**src/rtl/philosopher_ring.sv**
```systemverilog
// N-seat dining-philosopher ring with per-seat hunger counters, starvation flags,
// optional fairness arbitration and a sticky adjacent-eaters safety monitor.
module philosopher_ring #(
  parameter int unsigned N            = 5,
  parameter int unsigned CW           = 4,
  parameter int unsigned STARVE_LIMIT = 10
) (
  input  logic                     clk,
  input  logic                     reset,
  input  logic [2*N-1:0]           init,
  input  logic [N-1:0]             random,
  input  logic                     fair_en,
  output logic [2*N-1:0]           state_out,
  output logic [N-1:0]             starve,
  output logic [$clog2(N+1)-1:0]   eat_count,
  output logic                     violation
);

  localparam int unsigned EW = $clog2(N + 1);

  typedef enum logic [1:0] {
    StThinking = 2'd0,
    StReading  = 2'd1,
    StEating   = 2'd2,
    StHungry   = 2'd3
  } seat_e;

  localparam logic [CW-1:0] CntMax      = '1;
  localparam logic [CW-1:0] StarveLimit = CW'(STARVE_LIMIT);

  seat_e         state_q [N];
  seat_e         state_d [N];
  logic [CW-1:0] cnt_q   [N];
  logic [CW-1:0] cnt_d   [N];
  logic          violation_q, violation_d;
  logic [N-1:0]  adj_eat;

  for (genvar i = 0; i < N; i++) begin : g_seat
    localparam int unsigned L = (i + N - 1) % N;
    localparam int unsigned R = (i + 1) % N;

    logic          eat_ok;
    logic          yield_turn;
    logic          relax_right;
    seat_e         nxt;
    logic [CW-1:0] cnt_nxt;

    assign starve[i]  = (state_q[i] == StHungry) && (cnt_q[i] >= StarveLimit);
    assign adj_eat[i] = (state_q[i] == StEating) && (state_q[R] == StEating);

    // Fork arbitration: a starved seat may ignore a hungry right neighbour, and a
    // non-starved seat backs off while either neighbour is starved.
    always_comb begin
      yield_turn  = fair_en && (starve[L] || starve[R]) && !starve[i];
      relax_right = fair_en && starve[i] && !starve[R];
      eat_ok      = (state_q[L] != StEating) && (state_q[R] != StEating) &&
                    (relax_right || (state_q[R] != StHungry)) && !yield_turn;
    end

    // Seat next-state and hunger counter (counter runs only across HUNGRY->HUNGRY).
    always_comb begin
      nxt = state_q[i];
      unique case (state_q[i])
        StReading:  nxt = (state_q[L] == StThinking) ? StThinking : StReading;
        StThinking: begin
          if (state_q[R] == StReading) nxt = StReading;
          else                         nxt = random[i] ? StThinking : StHungry;
        end
        StEating:   nxt = random[i] ? StThinking : StEating;
        StHungry:   nxt = eat_ok ? StEating : StHungry;
        default:    nxt = state_q[i];
      endcase

      cnt_nxt = '0;
      if (state_q[i] == StHungry && nxt == StHungry) begin
        cnt_nxt = (cnt_q[i] == CntMax) ? CntMax : cnt_q[i] + 1'b1;
      end
    end

    assign state_d[i] = nxt;
    assign cnt_d[i]   = cnt_nxt;
  end

  // Sticky monitor: any adjacent eating pair latches until reset.
  always_comb begin
    violation_d = violation_q | (|adj_eat);
  end

  // State, counter and monitor registers with synchronous reload.
  always_ff @(posedge clk) begin
    if (reset) begin
      for (int i = 0; i < N; i++) begin
        state_q[i] <= seat_e'(init[2*i +: 2]);
        cnt_q[i]   <= '0;
      end
      violation_q <= 1'b0;
    end else begin
      for (int i = 0; i < N; i++) begin
        state_q[i] <= state_d[i];
        cnt_q[i]   <= cnt_d[i];
      end
      violation_q <= violation_d;
    end
  end

  // Output packing and eater population count.
  always_comb begin
    state_out = '0;
    eat_count = '0;
    for (int i = 0; i < N; i++) begin
      state_out[2*i +: 2] = state_q[i];
      eat_count = eat_count + EW'(state_q[i] == StEating);
    end
  end

  assign violation = violation_q;

endmodule

```
**config.mk**
```make
export PLATFORM = ihp-sg13g2
export DESIGN_NAME = philosopher_ring
export DESIGN_NICKNAME = d
export VERILOG_FILES = /design/src/rtl/philosopher_ring.sv
export SDC_FILE = /design/constraint.sdc
export NUM_CORES = 1
export LEC_CHECK = 0
export ABC_CLOCK_PERIOD_IN_PS = 2400
export BUFFER_PORTS_ARGS = -buffer_cell sg13g2_buf_4
export CAP_MARGIN = 20
export CORE_MARGIN = 20
export CORE_UTILIZATION = 52
export DETAILED_ROUTE_END_ITERATION = 10
export PLACE_DENSITY = 0.76
export SYNTH_ARGS = -nofsm -noshare
export SYNTH_HDL_FRONTEND = slang
export SYNTH_SLANG_ARGS = --single-unit
```
**constraint.sdc**
```tcl
create_clock -name clk -period 2.4 [get_ports clk]
set_clock_uncertainty 0.2 [all_clocks]
set_input_delay 0.12 -clock clk [delete_from_list [all_inputs] [get_ports clk]]
set_output_delay 0.12 -clock clk [all_outputs]
set_load 0.05 [all_outputs]
```
==> flow_metrics.tcl, run 1 <==
set metrics [dict create \
    most-common-layout-cells "sg13g2_buf_4, sg13g2_a21oi_1, sg13g2_dfrbpq_1, sg13g2_tiehi, sg13g2_nor2_1" \
    initialDrtViolationCount 52 \
    ctsHtreeMaxLevel 3 \
    fp.dieArea_sq_mm 0.0148 \
    y_dimension_of_the_die_um 122 \
    global_route_wire_length_before_repair_um 11000 \
    insertion_delay_ns 0.22 \
    maximum_number_of_pins_on_one_net_before_global_route_repair 9 \
    path_class "register to register" \
    firstDrtPassIters 4 \
    clock_buffer_count_from_cts 9 \
    cap_viol_max_count 0 \
    timing_worst_slew_pin_value_ns 0.300 \
    num-nets-final 362 \
    route.vias.total 1914 \
    synthesis.instances 248 \
    remaining_drc_errors 0 \
    hold_path_startpoint "random[3]" \
    io_buffers 36 \
    die_w_um 122 \
    muxShareOfSynthArea_pct 0 \
    min_period_over_period_pct 72.1 \
    peak_supply_drop_uv 4600 \
    syn_area_per_cell_sq_um 14.0 \
    route.final.wire_length_um 7010 \
    length_of_routed_wiring_on_metal2_um 4000 \
    well_tap_count 0 \
    final.setup.tns_ns 0 \
    final_report_hold_violation_count 0 \
    ff2ff_setup_slack_ns 0.67 \
    tritoncts "done" \
    antenna_found_initial 0 \
    fanout_violations 0 \
    post_drt_via_cell_ratio 5.58 \
    ys_types 26 \
    layout-drive-gt1-share_pct 14.3 \
    cp_startpoint_kind "register" \
    routed.top_layer "Metal4" \
    synth_compound_gate_area_share_pct 18.6 \
    ys.flop_type "sg13g2_dfrbpq_1" \
    final-max-slew-violation-count 0 \
    final_area_sq_mm 0.00458 \
    reg2reg_from "state_q[0][0]" \
    dp_hpwl_um 5320 \
    post_dp_cell_area_sq_mm 0.00418 \
    grt_setup_unrepaired "false" \
    yosys_warnings 2 \
    timing.critical_path.required_ns 2.30 \
    cts_root_buf "sg13g2_buf_4" \
    cts_num_sinks 31 \
    worstSetupEndpointType "register" \
    worst-r2r-cell-count 7 \
    track_usage_pct 6.85 \
    final_common_cell "sg13g2_buf_4" \
    ioPinCount 37 \
    worstPathArrival_ns 1.63 \
    antenna_cells_inserted 0 \
    basic_gate_share_of_the_synthesized_area_counting_and_or_nand_and_nor_cells_pct 29.4 \
    sequential_cell_area_fraction_in_the_yosys_report_pct 43.7 \
    wirelength_per_cell_um 20.4 \
    gp_congestion 0.494 \
    yosys_register_bits 31 \
    fp.coreArea_sq_mm 0.00617 \
    power_leakage_nw 124 \
    clk_transition_reported_paths_ns 0.04 \
    syn2layout_area_growth_pct 31.7 \
    final_core_util_pct 74.2 \
    relSlewSlack_pct 88.0 \
    worst_r2r_endpoint "state_q[0][8]" \
    synthesis.area_sq_mm 0.00348 \
    fmax_mhz 578 \
    num_rows 20 \
    number_of_global_route_vias_before_repair 1803 \
    timing.critical_path.from "state_q[0][0]" \
    max_fo_critical_path 8 \
    timing.hold.worst_path_depth 4 \
    ctsLongestPathBuffers 2 \
    postRouteAntennaNets 0 \
    synth_xor_area_share_pct 1.67 \
    period_minus_slack_ns 1.73 \
    run_status "completed" \
    synth_comb_area_leader "simple AND/OR/NAND/NOR gates" \
    hold_path_end "state_q[0][7]" \
    min-delay-path-class "primary input to register" \
    effective_utilization_at_floorplan_pct 56.4 \
    grt_total_ovfl 0 \
    metal3_length_um 2900 \
    p_per_area_mw_per_mm2 305 \
    timing.final.setup_violations 0 \
    metal4RoutedLength_um 108 \
]
-- worst max path at each step --
stage               endpoint  slack [ns]
2_1_floorplan   eat_count[1]        0.40
3_3_place_gp    eat_count[1]        0.95
4_1_cts         eat_count[1]        0.66
6_report       state_q[0][8]        0.67
5_1_grt         eat_count[1]        0.50
3_5_place_dp    eat_count[1]        0.92
-- flip-flops by register name, indices dropped and copies added, names as in the netlist --
signal / cells
state_q: 10
violation: 1
cnt_q: 20
-- through the flow --
stage,hold slack [ns],instances,worst slack (ns),power (mW)
after floorplan,0.0194,278,0.404,1.02
after global placement,0.0857,317,0.946,1.11
after detailed placement,0.0902,317,0.918,1.12
after CTS,0.0288,343,0.662,1.40
after global routing,0.0241,343,0.502,1.46
final,0.0369,343,0.669,1.40
-- kinds of logic after synthesis --
| kind of cell | count (synthesis) |
|---|---|
| other | 1 |
| AND/OR/NAND/NOR | 118 |
| buffers and inverters | 28 |
| AO/OA/AOI/OAI | 66 |
| XOR/XNOR | 4 |
| flip-flops | 31 |
-- cell usage after synthesis (2+ instances only) --
cell type | n | share of area [%]
sg13g2_a21oi_1 | 33 | 8.6
sg13g2_dfrbpq_1 | 31 | 44
sg13g2_nor2_1 | 25 | 5.2
sg13g2_o21ai_1 | 21 | 5.5
sg13g2_inv_1 | 20 | 3.1
sg13g2_nor3_1 | 19 | 5.0
sg13g2_nand2_1 | 17 | 3.5
sg13g2_nand3_1 | 13 | 3.4
sg13g2_nand2b_1 | 12 | 3.1
sg13g2_and2_1 | 9 | 2.3
sg13g2_nor2b_1 | 7 | 1.8
sg13g2_a21o_1 | 6 | 2.2
sg13g2_nor4_1 | 6 | 1.9
sg13g2_a221oi_1 | 4 | 1.7
sg13g2_buf_1 | 4 | 0.84
sg13g2_or2_1 | 4 | 1.0
sg13g2_xnor2_1 | 4 | 1.7
sg13g2_buf_8 | 3 | 2.0
sg13g2_a22oi_1 | 2 | 0.62
sg13g2_nand2_2 | 2 | 0.63
-- layout make-up --
class	instances	area [sq um]
clock inverters	1	5.44
fillers	315	1590
clock buffers	9	131
repair buffers	63	864
flip-flops and latches	31	1520
multi-input cells	188	1730
tie cells	31	225
inverters	20	109
-- routing by layer --
layer	global-route usage, %	vias to the layer above
Metal1	-	1035
Metal2	18.2	844
Metal3	10.2	35
Metal4	0	0
Metal5	0	-
-- worst max-delay path, stage by stage, from the launching register on --
cell	delay, ns
sg13g2_dfrbpq_1	0.26
sg13g2_nand2b_1	0.13
sg13g2_buf_1	0.17
sg13g2_nand2_1	0.09
sg13g2_a221oi_1	0.13
sg13g2_a21oi_1	0.13
sg13g2_a21o_1	0.13
sg13g2_dlygate4sd3_1	0.38
-- power by group --
part,internal (mW),switching (mW),total (mW)
Combinational,0.154,0.214,0.368
Sequential,0.741,0.0285,0.769
Clock,0.138,0.120,0.258
Total,1.03,0.362,1.40
-- repair_timing --
item / CTS / global route
hold endpoints to repair: 10 / 0
hold buffers: 16 / 0
endpoints found under the setup margin: 0 / 0
gates resized for setup: 0 / 0
setup buffers: 0 / 0
Power figures use the tool's default switching activity.
==> run 2: changes to the inputs <==
--- a/config.mk
+++ b/config.mk
@@ -5,7 +5,7 @@
 export SDC_FILE = /design/constraint.sdc
 export NUM_CORES = 1
 export LEC_CHECK = 0
-export ABC_CLOCK_PERIOD_IN_PS = 2400
+export ABC_CLOCK_PERIOD_IN_PS = 1700
 export BUFFER_PORTS_ARGS = -buffer_cell sg13g2_buf_4
 export CAP_MARGIN = 20
 export CORE_MARGIN = 20
==> constraint.sdc (replaced) <==
create_clock -name clk -period 1.7 [get_ports clk]
set_clock_uncertainty 0.2 [all_clocks]
set_input_delay 0.085 -clock clk [delete_from_list [all_inputs] [get_ports clk]]
set_output_delay 0.085 -clock clk [all_outputs]
set_load 0.05 [all_outputs]
==> flow_metrics.tcl, run 2 (same netlist as run 1, synthesis figures left out) <==
set metrics [dict create \
    grt_setup_unrepaired "false" \
    path_class "register to output pin" \
    firstDrtPassIters 4 \
    route.final.wire_length_um 7000 \
    layout-drive-gt1-share_pct 17.4 \
    global_route_wire_length_before_repair_um 10900 \
    gp_congestion 0.486 \
    p_per_area_mw_per_mm2 435 \
    ff2ff_setup_slack_ns 0.26 \
    timing.critical_path.required_ns 1.41 \
    ctsHtreeMaxLevel 3 \
    number_of_global_route_vias_before_repair 1828 \
    metal3_length_um 2960 \
    ioPinCount 37 \
    insertion_delay_ns 0.22 \
    largest_register "cnt_q" \
    remaining_drc_errors 0 \
    reg2reg_from "state_q[0][4]" \
    final_report_hold_violation_count 0 \
    effective_utilization_at_floorplan_pct 56.4 \
    run_status "completed" \
    syn2layout_area_growth_pct 34.1 \
    crit_path_end "eat_count[1]" \
    final-instance-count-excl-fill 351 \
    peak_supply_drop_uv 3630 \
    multiInputGateArea_sq_mm 0.00174 \
    maximum_number_of_pins_on_one_net_before_global_route_repair 9 \
    ctsLongestPathBuffers 2 \
    max_fo_critical_path 8 \
    fmax_mhz 640 \
    dp_hpwl_um 5320 \
    clk_transition_reported_paths_ns 0.04 \
    min-delay-path-class "primary input to register" \
    worstPathArrival_ns 1.28 \
    antenna_cells_inserted 0 \
    largest_register_ff_count 20 \
    length_of_routed_wiring_on_metal2_um 3800 \
    cts_root_buf "sg13g2_buf_4" \
    cp_startpoint_kind "register" \
    post-place-cells 317 \
    fp.coreArea_sq_mm 0.00617 \
    post_drt_via_cell_ratio 5.41 \
    worstSetupEndpointType "output pin" \
    metal4RoutedLength_um 244 \
    relSlewSlack_pct 88.9 \
    cap_viol_max_count 0 \
    worst_r2r_endpoint "state_q[0][3]" \
    period_minus_slack_ns 1.56 \
    final-seq-area_sq_mm 0.00153 \
    postRouteAntennaNets 0 \
    die_w_um 122 \
    timing_worst_slew_pin_value_ns 0.279 \
    n_fill_cell 293 \
    initialDrtViolationCount 86 \
    power_leakage_nw 123 \
    tritoncts "done" \
    worst-r2r-cell-count 6 \
    design_power_total_mw 2.03 \
    well_tap_count 0 \
    final-max-slew-violation-count 0 \
    num_rows 20 \
    io_buffers 36 \
    track_usage_pct 6.69 \
    cts_num_sinks 31 \
    y_dimension_of_the_die_um 122 \
    fanout_violations 0 \
    wirelength_per_cell_um 19.9 \
    timing.critical_path.from "state_q[0][0]" \
    final_common_cell "sg13g2_buf_4" \
    min_period_over_period_pct 91.9 \
    fp.dieArea_sq_mm 0.0148 \
    worst_hold_slack_ns 0.00883 \
    route.vias.total 1900 \
    final_area_sq_mm 0.00466 \
    antenna_found_initial 0 \
    timing.final.setup_violations 0 \
    post_dp_cell_area_sq_mm 0.00421 \
    grt_total_ovfl 0 \
    num-nets-final 365 \
    clock_buffer_count_from_cts 9 \
    most-common-layout-cells "sg13g2_buf_4, sg13g2_a21oi_1, sg13g2_tiehi, sg13g2_nor2_1, sg13g2_dfrbpq_1" \
]
-- run 2: worst min path at each step --
stage	from	endpoint	slack [ns]	cells past startpoint
global placement	init[1]	state_q[0][1]	0.05	3
finish	fair_en	cnt_q[1][2]	0.009	4
CTS	random[3]	state_q[0][7]	0.002	4
detailed placement	init[1]	state_q[0][1]	0.05	3
global route	fair_en	cnt_q[1][0]	0.02	4
floorplan	init[5]	state_q[0][5]	-0.02	2
-- run 2: area by class of cell --
| cell class | instances | share of cell area [%] |
|---|---|---|
| Clock buffer | 14 | 3.58 |
| Clock inverter | 1 | 0.117 |
| Inverter | 20 | 2.37 |
| Multi-Input combinational cell | 188 | 37.4 |
| Sequential cell | 31 | 32.9 |
| Tie cell | 31 | 4.83 |
| Timing Repair Buffer | 66 | 18.8 |
-- run 2: report_power, final --
part / switching (mW) / internal (mW)
sequential: 0.0397 / 1.05
combinational: 0.309 / 0.217
clock: 0.181 / 0.228
-- run 2: metal layers --
metal | up-vias | share of wire [%] | global-route usage, %
Metal1 | 1049 | - | -
Metal2 | 796 | 54 | 17.8
Metal3 | 55 | 42 | 9.78
Metal4 | 0 | 3.5 | 0.195
Metal5 | - | 0 | 0
-- run 2: repair_timing --
action / CTS / global route
hold buffers: 15 / 1
endpoints found under the setup margin: 0 / 1
gates resized for setup: 0 / 3
setup buffers: 0 / 4
hold endpoints to repair: 10 / 1
-- run 2: critical path, cell delays in order (launching register included) --
cell	delay, ns
sg13g2_dfrbpq_2	0.24
sg13g2_nand2b_1	0.13
sg13g2_buf_1	0.16
sg13g2_nor2_1	0.07
sg13g2_o21ai_1	0.10
sg13g2_o21ai_1	0.10
sg13g2_nor3_2	0.11
sg13g2_buf_4	0.15
-- run 2: metrics by stage --
| step | setup WS (ns) | utilization [%] | setup TNS, ns |
|---|---|---|---|
| finish | 0.138 | 75.6 | 0 |
| global route | 0.0156 | 75.6 | 0 |
| CTS | 0.0145 | 75.0 | 0 |
| detailed placement | 0.335 | 68.2 | 0 |
| global placement | 0.340 | 68.2 | 0 |
| floorplan | -0.0280 | - | -0.0280 |
==> run 3: changes to the inputs <==
--- a/config.mk
+++ b/config.mk
@@ -11,7 +11,8 @@
 export CORE_MARGIN = 20
 export CORE_UTILIZATION = 52
 export DETAILED_ROUTE_END_ITERATION = 10
-export PLACE_DENSITY = 0.76
+export MAX_ROUTING_LAYER = Metal4
+export PLACE_DENSITY = 0.82
 export SYNTH_ARGS = -nofsm -noshare
 export SYNTH_HDL_FRONTEND = slang
 export SYNTH_SLANG_ARGS = --single-unit
==> flow_metrics.tcl, run 3 (same netlist as run 1, synthesis figures left out) <==
set metrics [dict create \
    worst-r2r-cell-count 7 \
    clock_buffer_count_from_cts 9 \
    final_area_sq_mm 0.00471 \
    track_usage_pct 9.97 \
    multiInputGateArea_sq_mm 0.00174 \
    most-common-layout-cells "sg13g2_buf_4, sg13g2_a21oi_1, sg13g2_tiehi, sg13g2_dfrbpq_1, sg13g2_nor2_1" \
    p_per_area_mw_per_mm2 433 \
    grt_total_ovfl 0 \
    cp_num_cells 7 \
    cp.buffers_inverters 5 \
    min_period_over_period_pct 96.7 \
    ctsLongestPathBuffers 2 \
    post_drt_via_cell_ratio 5.45 \
    final-max-slew-violation-count 0 \
    final-seq-area_sq_mm 0.00153 \
    tritoncts "done" \
    route.final.wire_length_um 7110 \
    period_minus_slack_ns 1.64 \
    largest_register_ff_count 20 \
    fanout_violations 0 \
    initialDrtViolationCount 96 \
    grt_setup_unrepaired "false" \
    firstDrtPassIters 5 \
    crit_path_end "state_q[0][5]" \
    final-instance-count-excl-fill 352 \
    global_route_wire_length_before_repair_um 11500 \
    internal_power_mw 1.51 \
    timing_worst_slew_pin_value_ns 0.290 \
    num_rows 20 \
    cap_viol_max_count 0 \
    insertion_delay_ns 0.22 \
    critPathSlowestCell "sg13g2_dlygate4sd3_1" \
    post-place-cells 317 \
    seqPwrFrac_pct 53.3 \
    syn2layout_area_growth_pct 35.5 \
    timing.critical_path.from "reset" \
    fp.dieArea_sq_mm 0.0148 \
    switching_share_pct 26.1 \
    clk_transition_reported_paths_ns 0.04 \
    ioPinCount 37 \
    die_w_um 122 \
    crit_path_max_incr_delay_ns 0.39 \
    maximum_number_of_pins_on_one_net_before_global_route_repair 9 \
    combinational_share_of_power_pct 26.4 \
    max_fo_critical_path 8 \
    clock_power_share_pct 20.3 \
    reg2reg_from "state_q[0][2]" \
    cp_startpoint_kind "primary input" \
    fp.coreArea_sq_mm 0.00617 \
    relSlewSlack_pct 88.4 \
    cts_num_sinks 31 \
    final_report_hold_violation_count 0 \
    remaining_drc_errors 0 \
    worstSetupEndpointType "register" \
    y_dimension_of_the_die_um 122 \
    power_leakage_nw 123 \
    antenna_found_initial 0 \
    cp_cell_sequence "dlygate4sd3_1 -> buf_4 -> buf_2 -> nand2_1 -> dlygate4sd3_1 -> o21ai_1 -> dlygate4sd3_1" \
    final.setup.tns_ns 0 \
    cts_root_buf "sg13g2_buf_4" \
    timing.critical_path.required_ns 1.61 \
    run_status "completed" \
    antenna_cells_inserted 0 \
    fmax_mhz 608 \
    gp_congestion 0.617 \
    largest_register "cnt_q" \
    n_fill_cell 273 \
    post_dp_cell_area_sq_mm 0.00421 \
    effective_utilization_at_floorplan_pct 56.4 \
    total_switching_power_mw 0.533 \
    layout-drive-gt1-share_pct 17.0 \
    number_of_global_route_vias_before_repair 1965 \
    ff2ff_setup_slack_ns 0.14 \
    cp_top_family "buffers and inverters" \
    dpl_worst_slack_ns 0.336 \
    path_class "primary input to register" \
    final.setup.worst_slack_ns 0.0557 \
    route.vias.total 1920 \
    min-delay-path-class "primary input to register" \
    ctsHtreeMaxLevel 3 \
    wirelength_per_cell_um 20.2 \
    num-nets-final 366 \
    well_tap_count 0 \
    final_common_cell "sg13g2_buf_4" \
    timing.final.setup_violations 0 \
    io_buffers 36 \
    postRouteAntennaNets 0 \
    peak_supply_drop_uv 4040 \
    cpMostUsedCell "sg13g2_dlygate4sd3_1" \
    post-cts-setup-buffers 0 \
    worstPathArrival_ns 1.55 \
    worst_r2r_endpoint "state_q[0][2]" \
    dp_hpwl_um 5320 \
]
run 3: cell types whose count changed in the layout (fill, tap and decap cells not counted), sizes merged:
cell	change
dlygate4sd3	+5
buf	-4
run 3: power groups by stage:
stage,registers [mW],clock network (mW),logic [mW]
2_1_floorplan,1.16,0,0.285
3_3_place_gp,1.10,0,0.485
3_5_place_dp,1.10,0,0.491
4_1_cts,1.09,0.423,0.534
5_1_grt,1.09,0.453,0.582
6_report,1.09,0.414,0.538
run 3: through the flow:
step                power [mW]  hold WS (ns)  utilization, %
global route              2.13        0.0257            76.4
CTS                       2.04       0.00907            76.3
finish                    2.04        0.0276            76.4
floorplan                 1.45       -0.0156               -
detailed placement        1.59        0.0541            68.2
global placement          1.58        0.0544            68.2
run 3: layout make-up:
type | instances | area share (%)
sequential | 31 | 32.5
inverter | 20 | 2.31
clock inverter | 1 | 0.116
clock buffer | 14 | 3.54
timing repair buffer | 67 | 19.8
multi-input combinational | 188 | 37.0
tie | 31 | 4.77
run 3: how the worst min path moves through the flow:
stage | start | endpoint | slack [ns] | cells past startpoint
after floorplan | init[5] | state_q[0][5] | -0.02 | 2
after global placement | init[1] | state_q[0][1] | 0.05 | 3
after detailed placement | init[1] | state_q[0][1] | 0.05 | 3
after CTS | random[2] | state_q[0][4] | 0.009 | 6
after global routing | random[2] | state_q[0][4] | 0.03 | 6
final | random[0] | state_q[0][0] | 0.03 | 6
run 3: tightest hold or removal path, stage by stage:
cell and delay, ns:
sg13g2_buf_4 0.06, sg13g2_nand2b_1 0.05, sg13g2_a21oi_1 0.04, sg13g2_a21oi_1 0.05, sg13g2_a22oi_1 0.06, sg13g2_nand2_1 0.04
run 3: repair_timing:
item,4_1_cts,5_1_grt
hold endpoints to repair,17,0
resized for setup,0,2
setup endpoints to repair,0,2
hold buffers,20,0
run 3: routing by layer:
metal	routed length, um	share of wire (%)	track usage [%]
Metal2	3760	53	17.9
Metal3	2990	42	11.0
Metal4	362	5.1	0.716
Metal5	0	0	-
